$ cat src/rtl/seg7_capture.sv
// Seven-segment capture: debounce, decode and queue hex nibbles.
// Optional error counter built when SEG7_CAPTURE_ERRCNT_EN is defined.
module seg7_capture #(
  parameter int STABLE_CYCLES = 4,
  parameter int FIFO_DEPTH    = 4
) (
  input  logic       clk,
  input  logic       rst_n,
  input  logic       ena,
  input  logic [6:0] segments_in,
  output logic [3:0] out_data,
  output logic       out_valid,
  input  logic       out_ready,
  output logic       overflow,
  input  logic       clr,
  output logic [7:0] err_count
);

  localparam int RW = $clog2(STABLE_CYCLES + 1);
  localparam int AW = $clog2(FIFO_DEPTH);
  localparam int CW = AW + 1;

  logic [6:0]    r_sreg;
  logic [RW-1:0] r_run;
  logic [6:0]    r_last;
  logic [3:0]    r_mem [FIFO_DEPTH];
  logic [AW-1:0] r_wr;
  logic [AW-1:0] r_rd;
  logic [CW-1:0] r_count;
  logic [3:0]    r_out;
  logic          r_ovf;

  logic       w_hit;
  logic [3:0] w_nib;
  logic       w_accept;
  logic       w_blank;
  logic       w_new;
  logic       w_full;
  logic       w_pop;
  logic       w_push;

  always_comb begin
    w_hit = 1'b1;
    w_nib = 4'h0;
    case (r_sreg)
      7'h3F: w_nib = 4'h0;
      7'h06: w_nib = 4'h1;
      7'h5B: w_nib = 4'h2;
      7'h4F: w_nib = 4'h3;
      7'h66: w_nib = 4'h4;
      7'h6D: w_nib = 4'h5;
      7'h7D: w_nib = 4'h6;
      7'h07: w_nib = 4'h7;
      7'h7F: w_nib = 4'h8;
      7'h6F: w_nib = 4'h9;
      7'h77: w_nib = 4'hA;
      7'h7C: w_nib = 4'hB;
      7'h39: w_nib = 4'hC;
      7'h5E: w_nib = 4'hD;
      7'h79: w_nib = 4'hE;
      7'h71: w_nib = 4'hF;
      default: w_hit = 1'b0;
    endcase
  end

  // run saturates at STABLE_CYCLES, so this fires once per held pattern
  assign w_accept = ena && (r_run == RW'(STABLE_CYCLES - 1));
  assign w_blank  = (r_sreg == 7'h00);
  assign w_new    = w_accept && w_hit && (r_sreg != r_last);
  assign w_full   = (r_count == CW'(FIFO_DEPTH));
  assign w_pop    = out_valid && out_ready;
  assign w_push   = w_new && (!w_full || w_pop);

  always_ff @(posedge clk or negedge rst_n) begin
    if (!rst_n) begin
      r_sreg <= 7'h00;
      r_run  <= '0;
      r_last <= 7'h00;
    end else begin
      if (ena) begin
        r_sreg <= segments_in;
        if (segments_in != r_sreg) begin
          r_run <= '0;
        end else if (r_run != RW'(STABLE_CYCLES)) begin
          r_run <= r_run + RW'(1);
        end
      end
      if (clr) begin
        r_last <= 7'h00;
      end else if (w_accept) begin
        if (w_blank) begin
          r_last <= 7'h00;
        end else if (w_hit) begin
          r_last <= r_sreg;
`ifdef SEG7_CAPTURE_ERRCNT_EN
        end else begin
          r_last <= 7'h00;
`endif
        end
      end
    end
  end

  always_ff @(posedge clk or negedge rst_n) begin
    if (!rst_n) begin
      for (int i = 0; i < FIFO_DEPTH; i++) begin
        r_mem[i] <= 4'h0;
      end
    end else if (w_push && !clr) begin
      r_mem[r_wr] <= w_nib;
    end
  end

  // head register refills from the next slot on pop: no bubble
  always_ff @(posedge clk or negedge rst_n) begin
    if (!rst_n) begin
      r_wr    <= '0;
      r_rd    <= '0;
      r_count <= '0;
      r_out   <= 4'h0;
      r_ovf   <= 1'b0;
    end else if (clr) begin
      r_wr    <= '0;
      r_rd    <= '0;
      r_count <= '0;
      r_out   <= 4'h0;
      r_ovf   <= 1'b0;
    end else begin
      if (w_push) begin
        r_wr <= r_wr + AW'(1);
      end
      if (w_pop) begin
        r_rd <= r_rd + AW'(1);
      end
      if (w_push && !w_pop) begin
        r_count <= r_count + CW'(1);
      end else if (!w_push && w_pop) begin
        r_count <= r_count - CW'(1);
      end
      if (w_pop) begin
        if (r_count > CW'(1)) begin
          r_out <= r_mem[r_rd + AW'(1)];
        end else if (w_push) begin
          r_out <= w_nib;
        end
      end else if (w_push && r_count == '0) begin
        r_out <= w_nib;
      end
      if (w_new && w_full && !w_pop) begin
        r_ovf <= 1'b1;
      end
    end
  end

  assign out_data  = r_out;
  assign out_valid = (r_count != '0);
  assign overflow  = r_ovf;

`ifdef SEG7_CAPTURE_ERRCNT_EN
  logic [7:0] r_err;
  logic       w_bad;

  assign w_bad = w_accept && !w_hit && !w_blank;

  always_ff @(posedge clk or negedge rst_n) begin
    if (!rst_n) begin
      r_err <= 8'h00;
    end else if (clr) begin
      r_err <= 8'h00;
    end else if (w_bad && r_err != 8'hFF) begin
      r_err <= r_err + 8'd1;
    end
  end

  assign err_count = r_err;
`else
  assign err_count = 8'h00;
`endif

endmodule

$ cat config.mk
export PLATFORM = asap7
export DESIGN_NAME = seg7_capture
export DESIGN_NICKNAME = d
export VERILOG_FILES = /design/src/rtl/seg7_capture.sv
export SDC_FILE = /design/constraint.sdc
export NUM_CORES = 1
export LEC_CHECK = 0
export ABC_CLOCK_PERIOD_IN_PS = 587
export BUFFER_PORTS_ARGS = -buffer_cell BUFx2_ASAP7_75t_R
export CAP_MARGIN = 5
export CORE_MARGIN = 2
export CORE_UTILIZATION = 55
export CORNER = BC
export DETAILED_ROUTE_END_ITERATION = 10
export PLACE_DENSITY_LB_ADDON = 0.12
export SLEW_MARGIN = 20
export SYNTH_ARGS = -nofsm -noshare
export SYNTH_HDL_FRONTEND = slang
export SYNTH_SLANG_ARGS = --single-unit
$ cat constraint.sdc
# times in ps, capacitances in fF
create_clock -name clk -period 587 [get_ports clk]
set_input_delay 58.7 -clock clk [delete_from_list [all_inputs] [get_ports clk]]
set_output_delay 58.7 -clock clk [all_outputs]
set_load 1 [all_outputs]
$ cat asap7_excerpts/config.mk
# Excerpt of asap7/config.mk
# The design's config.mk overrides what is set with ?=.
export DONT_USE_CELLS          = *x1p*_ASAP7* *xp*_ASAP7*
export DONT_USE_CELLS          += SDF* ICG*
export PLACE_DENSITY ?= 0.60
export MIN_ROUTING_LAYER       ?= M2
export MIN_CLK_ROUTING_LAYER   ?= M4
export MAX_ROUTING_LAYER       ?= M7
$ cat asap7_excerpts/tech.lef
# Excerpt of asap7/lef/asap7_tech_1x_201209.lef
LAYER M1
  TYPE ROUTING ;
  DIRECTION VERTICAL ;
  PITCH 0.036 ;
  WIDTH 0.018 ;
END M1
LAYER M2
  TYPE ROUTING ;
  DIRECTION HORIZONTAL ;
  WIDTH 0.018 ;
  PITCH 0.045 0.036 ;
END M2
LAYER M3
  TYPE ROUTING ;
  DIRECTION VERTICAL ;
  PITCH 0.036 ;
  WIDTH 0.018 ;
END M3
LAYER M4
  TYPE ROUTING ;
  DIRECTION HORIZONTAL ;
  PITCH 0.048 ;
  WIDTH 0.024 ;
END M4
LAYER M5
  TYPE ROUTING ;
  DIRECTION VERTICAL ;
  PITCH 0.048 ;
  WIDTH 0.024 ;
END M5
LAYER M6
  TYPE ROUTING ;
  DIRECTION HORIZONTAL ;
  PITCH 0.064 ;
  WIDTH 0.032 ;
END M6
LAYER M7
  TYPE ROUTING ;
  DIRECTION VERTICAL ;
  PITCH 0.064 ;
  WIDTH 0.032 ;
  TYPE ROUTING ;
  DIRECTION VERTICAL ;
END M7
# Excerpt of asap7/lef/asap7sc7p5t_28_R_1x_220121a.lef
SITE asap7sc7p5t
  CLASS CORE ;
  SIZE 0.054 BY 0.270 ;
END asap7sc7p5t
$ cat asap7_excerpts/setRC.tcl
# Excerpt of asap7/setRC.tcl
# Resistance in kohm and capacitance in fF, per um of wire. Final timing uses extracted values instead.
set_layer_rc -layer M2 -resistance 4.62311E-02 -capacitance 1.84542E-01
set_layer_rc -layer M3 -resistance 3.63251E-02 -capacitance 1.53955E-01
set_layer_rc -layer M4 -resistance 2.03083E-02 -capacitance 1.89434E-01
set_layer_rc -layer M5 -resistance 1.93005E-02 -capacitance 1.71593E-01
set_layer_rc -layer M6 -resistance 1.18619E-02 -capacitance 1.76146E-01
set_layer_rc -layer M7 -resistance 1.25311E-02 -capacitance 1.47030E-01
set_wire_rc -signal -resistance 3.23151E-02 -capacitance 1.73323E-01
set_wire_rc -clock -resistance 5.13971E-02 -capacitance 1.44549E-01
$ cat asap7_excerpts/cells.lib
/* An excerpt, not the whole library; the values are those that the flow read. Cells: for some kinds
   of gate, the type with the most instances after synthesis. It also covers part of the worst setup
   path after synthesis. Some of that path's arcs have their delay table, with only the index points
   near the path's slews and loads. Of an arc's conditions, only those that set its delay on the
   path are kept. All files have the units and conditions of the first. Everything else is left out.
   */
/* asap7/lib/NLDM/asap7sc7p5t_AO_RVT_FF_nldm_211120.lib.gz */
library (asap7sc7p5t_AO_RVT_FF_nldm_211120) {
  delay_model : table_lookup;
  capacitive_load_unit (1,ff);
  leakage_power_unit : "1pW";
  time_unit : "1ps";
  voltage_unit : "1V";
  nom_temperature : 0;
  nom_voltage : 0.77;
  operating_conditions (PVT_0P77V_0C) {
    process : 1;
    temperature : 0;
    voltage : 0.77;
  }
  lu_table_template (delay_template_7x7_x1) {
    variable_1 : input_net_transition;
    variable_2 : total_output_net_capacitance;
  }
  cell (AO21x1_ASAP7_75t_R) {
    area : 0.08748;
    leakage_power () {
      value : 82.0151;
    }
    pin (Y) {
      direction : output;
      function : "(A1 * A2) + (B)";
    }
    pin (A1) {
      direction : input;
      capacitance : 0.620008;
    }
    pin (A2) {
      direction : input;
      capacitance : 0.634173;
    }
    pin (B) {
      direction : input;
      capacitance : 0.634463;
    }
  }
  cell (AO32x1_ASAP7_75t_R) {
    area : 0.11664;
    pin (Y) {
      direction : output;
      function : "(A1 * A2 * A3) + (B1 * B2)";
      timing () {
        related_pin : "B1";
        timing_sense : positive_unate;
        timing_type : combinational;
        when : "(A1 * A2 * !A3 * B2)";
        cell_fall (delay_template_7x7_x1) {
          index_1 ("5, 10");
          index_2 ("0.72, 1.44, 2.88, 5.76");
          values ( \
            "20.4311, 22.8672, 26.9813, 34.2047", \
            "21.7358, 24.1981, 28.2935, 35.5309" \
          );
        }
      }
    }
    pin (A1) {
      direction : input;
      capacitance : 0.555933;
    }
    pin (A2) {
      direction : input;
      capacitance : 0.469737;
    }
    pin (A3) {
      direction : input;
      capacitance : 0.517448;
    }
    pin (B1) {
      direction : input;
      capacitance : 0.485909;
    }
    pin (B2) {
      direction : input;
      capacitance : 0.443089;
    }
  }
}
/* asap7/lib/NLDM/asap7sc7p5t_INVBUF_RVT_FF_nldm_220122.lib.gz */
library (asap7sc7p5t_INVBUF_RVT_FF_nldm_211120) {
  lu_table_template (delay_template_7x7_x1) {
    variable_1 : input_net_transition;
    variable_2 : total_output_net_capacitance;
  }
  cell (BUFx6f_ASAP7_75t_R) {
    area : 0.1458;
    pin (Y) {
      direction : output;
      function : "A";
      timing () {
        related_pin : "A";
        timing_sense : positive_unate;
        timing_type : combinational;
        cell_fall (delay_template_7x7_x1) {
          index_1 ("5, 10, 20, 40, 80");
          index_2 ("5.76, 11.52, 23.04");
          values ( \
            "13.293, 16.0337, 20.8956", \
            "14.9841, 17.745, 22.5971", \
            "18.0847, 20.795, 25.6444", \
            "22.59, 25.426, 30.38", \
            "28.9333, 31.9833, 37.1106" \
          );
        }
      }
    }
    pin (A) {
      direction : input;
      capacitance : 1.33316;
    }
  }
  cell (INVx1_ASAP7_75t_R) {
    area : 0.04374;
    leakage_power () {
      value : 32.6162;
    }
    pin (Y) {
      direction : output;
      function : "!A";
    }
    pin (A) {
      direction : input;
      capacitance : 0.683716;
    }
  }
}
/* asap7/lib/NLDM/asap7sc7p5t_OA_RVT_FF_nldm_211120.lib.gz */
library (asap7sc7p5t_OA_RVT_FF_nldm_211120) {
  lu_table_template (delay_template_7x7_x1) {
    variable_1 : input_net_transition;
    variable_2 : total_output_net_capacitance;
  }
  cell (OA21x2_ASAP7_75t_R) {
    area : 0.10206;
    leakage_power () {
      value : 118.393;
    }
    pin (Y) {
      direction : output;
      function : "(A1 * B) + (A2 * B)";
      timing () {
        related_pin : "B";
        timing_sense : positive_unate;
        timing_type : combinational;
        when : "(A1 * !A2)";
        cell_rise (delay_template_7x7_x1) {
          index_1 ("5, 10");
          index_2 ("1.44, 2.88");
          values ( \
            "16.2206, 18.7715", \
            "17.1387, 19.688" \
          );
        }
      }
    }
    pin (A1) {
      direction : input;
      capacitance : 0.618357;
    }
    pin (A2) {
      direction : input;
      capacitance : 0.64849;
    }
    pin (B) {
      direction : input;
      capacitance : 0.636321;
    }
  }
}
/* asap7/lib/NLDM/asap7sc7p5t_SIMPLE_RVT_FF_nldm_211120.lib.gz */
library (asap7sc7p5t_SIMPLE_RVT_FF_nldm_250407) {
  lu_table_template (delay_template_7x7) {
    variable_1 : input_net_transition;
    variable_2 : total_output_net_capacitance;
  }
  cell (AND3x1_ASAP7_75t_R) {
    area : 0.08748;
    cell_leakage_power : 64.4823;
    leakage_power () {
      value : 64.4823;
    }
    pin (Y) {
      direction : output;
      function : "(A * B * C)";
    }
    pin (A) {
      direction : input;
      capacitance : 0.653322;
    }
    pin (B) {
      direction : input;
      capacitance : 0.612447;
    }
    pin (C) {
      direction : input;
      capacitance : 0.645417;
    }
  }
  cell (OR3x2_ASAP7_75t_R) {
    area : 0.10206;
    pin (Y) {
      direction : output;
      function : "(A) + (B) + (C)";
      timing () {
        related_pin : "A";
        timing_sense : positive_unate;
        timing_type : combinational;
        cell_fall (delay_template_7x7) {
          index_1 ("10, 20");
          index_2 ("2.88, 5.76");
          values ( \
            "26.8677, 31.597", \
            "29.7121, 34.4338" \
          );
        }
      }
    }
    pin (A) {
      direction : input;
      capacitance : 0.654571;
    }
    pin (B) {
      direction : input;
      capacitance : 0.613134;
    }
    pin (C) {
      direction : input;
      capacitance : 0.643408;
    }
  }
}
/* asap7/lib/NLDM/asap7sc7p5t_SEQ_RVT_FF_nldm_220123.lib */
library (asap7sc7p5t_SEQ_RVT_FF_nldm_220123) {
  cell (DFFASRHQNx1_ASAP7_75t_R) {
    area : 0.37908;
    leakage_power () {
      value : 190.671;
    }
    pin (QN) {
      direction : output;
      function : "IQN";
    }
    pin (CLK) {
      direction : input;
      capacitance : 0.503152;
    }
    pin (D) {
      direction : input;
      capacitance : 0.623429;
    }
    pin (RESETN) {
      direction : input;
      capacitance : 0.802909;
    }
    pin (SETN) {
      direction : input;
      capacitance : 1.16446;
    }
    ff (IQN,IQNN) {
      clear : "!SETN";
      clocked_on : "CLK";
      next_state : "!D";
      preset : "!RESETN";
    }
  }
}
Cells and area after synthesis, for the excerpt's cell types --
Cells by type:
- DFFASRHQNx1 | count 45, total area 17.059 um^2
- INVx1 | count 38, total area 1.662 um^2
- OA21x2 | count 30, total area 3.062 um^2
- AO21x1 | count 26, total area 2.274 um^2
- AND3x1 | count 20, total area 1.750 um^2
- BUFx6f | count 6, total area 0.875 um^2
- AO32x1 | count 2, total area 0.233 um^2
- OR3x2 | count 1, total area 0.102 um^2
- other types (35) | count 180, total area 19.450 um^2
- all cells | count 348, total area 46.466 um^2

Cell delays on the worst setup path before layout --
No wires, ideal clock.
Start of the path: path kind register to register, launch clock arrival 0.0 ps
Arc by arc:
- DFFASRHQNx1 | arc CLK->QN, transitions rise->fall, input transition 0.0 ps, output load 4.81 fF, cell delay 51.7 ps, output arrival 51.7 ps
- BUFx6f | arc A->Y, transitions fall->fall, input transition 36.0 ps, output load 7.54 fF, cell delay 22.6 ps, output arrival 74.2 ps
- OA211x2 | arc C->Y, transitions fall->fall, input transition 10.8 ps, output load 0.49 fF, cell delay 27.0 ps, output arrival 101.2 ps
- AO32x1 | arc B1->Y, transitions fall->fall, input transition 8.8 ps, output load 2.01 fF, cell delay 25.5 ps, output arrival 126.7 ps
- OR3x2 | arc A->Y, transitions fall->fall, input transition 14.8 ps, output load 4.76 fF, cell delay 31.3 ps, output arrival 158.1 ps
- BUFx6f | arc A->Y, transitions fall->fall, input transition 18.6 ps, output load 7.84 fF, cell delay 18.6 ps, output arrival 176.7 ps
- OAI21x1 | arc A1->Y, transitions fall->rise, input transition 10.3 ps, output load 3.27 fF, cell delay 15.8 ps, output arrival 192.5 ps
- AO221x2 | arc A1->Y, transitions rise->rise, input transition 25.3 ps, output load 0.64 fF, cell delay 28.0 ps, output arrival 220.5 ps
- OA21x2 | arc B->Y, transitions rise->rise, input transition 8.7 ps, output load 0.62 fF, cell delay 15.4 ps, output arrival 236.0 ps
At the end point: data arrival time 236.0 ps, data required time 572.3 ps, slack 336.4 ps

==> run_results.csv <==
group,metric,value,unit
floorplan,die_h,13.19,um
route,vias_per_cell,6.780,
synth,synth_area_leader_cell,"DFFASRHQNx1",
synth,syn_avg_cell_area,0.1335,um^2
timing,final-setup-viol-count,0,
timing,skew,5.394,ps
layout,n_antenna_cell,0,
outcome,status,"completed",
layout,fill_cells,445,
placed_design,placed_area,49.09,um^2
timing,fin_crit_sh,0.5811,
floorplan,fp.dieW,13.19,um
clock_network,clock_latency,43,ps
layout,area_growth,6.967,%
setup_path,crit_start,"r_sreg[3]",
route,final_antenna_net_count,0,
synth,synth_top_area_frac,0.3671,
layout,layout.nets,405,
layout,final_cell_mix,"DFFASRHQNx1 (45), TIEHIx1 (45), INVx1 (38), OA21x2 (30), AO21x1 (26)",
synth,synthArstFlopShare,1.000,
route,drtPass1Iterations,4,
route,drc_errors,0,
timing,min_period,341.1,ps
setup_path,critPathLaunchType,"register",
timing,slew_violations,0,
synth,synth-seq-area-share,0.3671,
setup_path,worstPathRequired,616,ps
clock_network,cts-buffers-inserted,5,
clock_network,htreeDepth,2,
layout,final_cells,460,
clock_network,clkSlewWorstSetupHoldPaths,32,ps
floorplan,core,81.31,um^2
timing,slew_headroom,0.5451,
layout,multiInputGateArea,24.73,um^2
floorplan,num_rows,33,
floorplan,die-area,174.0,um^2
synth,syn_inst,348,
synth,synth.distinct_cells,43,
clock_network,cts.sinks,45,
layout,drive_above_1_share,0.3122,
layout,fin_util,0.6113,
timing,fmax,2.932,GHz
synth,ys_warn_count,1,
clock_network,cts_tree,"built",
clock_network,postCtsSetupBuffers,0,
route,wl_per_cell,1.835,um
setup_path,worstReg2RegStart,"r_sreg[3]",
setup_path,critPathArrivalTime,370,ps
global_route,grt_pass1_wl,1.431,mm
setup_path,crit_type,"reg2reg",
timing,setup-tns-final,0,ps
timing,tightest_slew,145.6,ps
min_path,hold_path_class,"in2async",
placed_design,dp.cells,452,
clock_network,hold_buffers,0,
global_route,grt_use_total,0.06042,
floorplan,start_util,0.5714,
route,drtIter0Drc,94,
timing,hold_viol_final,0,
setup_path,critical_path.endpoint_type,"register",
synth,yosys_register_bits,45,
setup_path,path_max_fanout,18,
power_and_ir_drop,power_leakage,27.34,nW
job,maxCapViolations,0,
setup_path,endpoint,"r_wr[1]",
global_route,grt_pass1_vias,2964,
route,totalWireLength,844,um
placed_design,port_buffers,17,
placed_design,hpwl,635,um
synth,synth_area_leaders,"DFFASRHQNx1 (37%), OA21x2 (6.6%), AO21x1 (4.9%), XOR2x2 (4.8%), OA211x2 (4.0%)",
layout,ff_latch_area,17.06,um^2
global_route,grt_overflow,0,
clock_network,cts_buffer_depth,2,
layout,fin_area,49.70,um^2
setup_path,reg2reg_to,"r_wr[1]",
clock_network,cts_root_buf,"BUFx2",
timing,rsz0062_at_grt,"false",
synth,synthFlopType,"DFFASRHQNx1",
global_route,grt_max_degree,46,
route,vias,3119,
setup_path,reg2regPathDepth,7,
clock_network,cts_resized,0,
placed_design,routabilityCongestion,0.5691,
power_and_ir_drop,irDropWorstVdd,0.002151,V
power_and_ir_drop,p_per_area,5626,nW/um^2
floorplan,ios,26,
setup_path,r2r_slack,246,ps
synth,synth_area,46.47,um^2
stage by stage:
| stage | hold WS (ps) | power [mW] | setup slack [ps] |
|---|---|---|---|
| after floorplan | 37.03 | 0.2134 | 336.4 |
| final | 38.90 | 0.2796 | 245.9 |
| after detailed placement | 39.01 | 0.2261 | 254.9 |
| after global placement | 38.83 | 0.2254 | 261.1 |
| after global routing | 36.34 | 0.2925 | 234.4 |
| after CTS | 37.84 | 0.2814 | 248.4 |
sequential cells by signal, summed over array words and instances (netlist names):
signal and flops:
r_last 7, r_mem 16, overflow 1, r_sreg 7
r_rd 2, r_wr 2, r_run 3, r_count 3
out_data 4
report_power, final:
| part | internal (mW) | switching (mW) |
|---|---|---|
| Sequential | 0.0948 | 0.0189 |
| Combinational | 0.0565 | 0.0530 |
| Clock | 0.0164 | 0.0400 |
cell families (layout without fill, tap and decap cells):
kind of cell | Yosys count | in the layout | share of synthesized area
buffers and inverters | 70 | 65 | 0.09884
AOI/OAI and AO/OA | 106 | 106 | 0.2554
other | 2 | 53 | 0.001883
DFF | 45 | 45 | 0.3671
and+or+nand+nor | 108 | 108 | 0.2181
xor gates and xnor gates | 17 | 17 | 0.05868
cells in the mapped netlist, types with 2 or more instances:
cell and number:
DFFASRHQNx1 45, INVx1 38, OA21x2 30, AO21x1 26, AND3x1 20, BUFx2 18, AND2x2 16, NOR2x1 16
OA211x2 16, NAND2x1 14, XOR2x2 14, OR3x1 12, AND4x1 10, OAI21x1 10, AOI21x1 9, BUFx6f 6
OR2x2 5, BUFx3 4, OR4x1 4, AO221x2 3, NOR3x1 3, XNOR2x2 3, AO32x1 2, AOI211x1 2
BUFx4f 2, OA31x2 2, OR5x1 2
how the worst min path moves through the flow:
| stage | end | slack (ps) | depth (start not counted) |
|---|---|---|---|
| after CTS | r_sreg[0] | 38 | 3 |
| after global routing | r_sreg[0] | 36 | 3 |
| after floorplan | r_mem[9] | 37 | 1 |
| after global placement | r_mem[13] | 39 | 1 |
| final | r_count[1] | 39 | 1 |
| after detailed placement | r_mem[13] | 39 | 1 |
per-layer routing:
| layer | vias to the layer above | wire, um | track usage |
|---|---|---|---|
| M7 | - | 0 | 0 |
| M6 | 0 | 0 | 0 |
| M3 | 129 | 448 | 0.1326 |
| M4 | 20 | 50 | 0.01388 |
| M2 | 1740 | 329 | 0.1332 |
| M1 | 1230 | - | - |
| M5 | 0 | 15 | 0.01077 |
cell type report:
cell class / instances / share of cell area
multi-input combinational: 231 / 0.4975
timing repair buffer: 17 / 0.02493
sequential: 45 / 0.3432
tie: 53 / 0.04664
clock buffer: 6 / 0.008800
tap: 66 / 0.03872
inverter: 40 / 0.03667
clock inverter: 2 / 0.003520
worst max-delay path: stages (launching register included):
cell and delay [ps]:
DFFASRHQNx1 77, INVx1 36, OA211x2 32, AO32x1 27, OR3x2 43, OAI21x1 59, OR3x4 32, AND3x1 17
No activity file was read; power rests on OpenSTA's default activity.
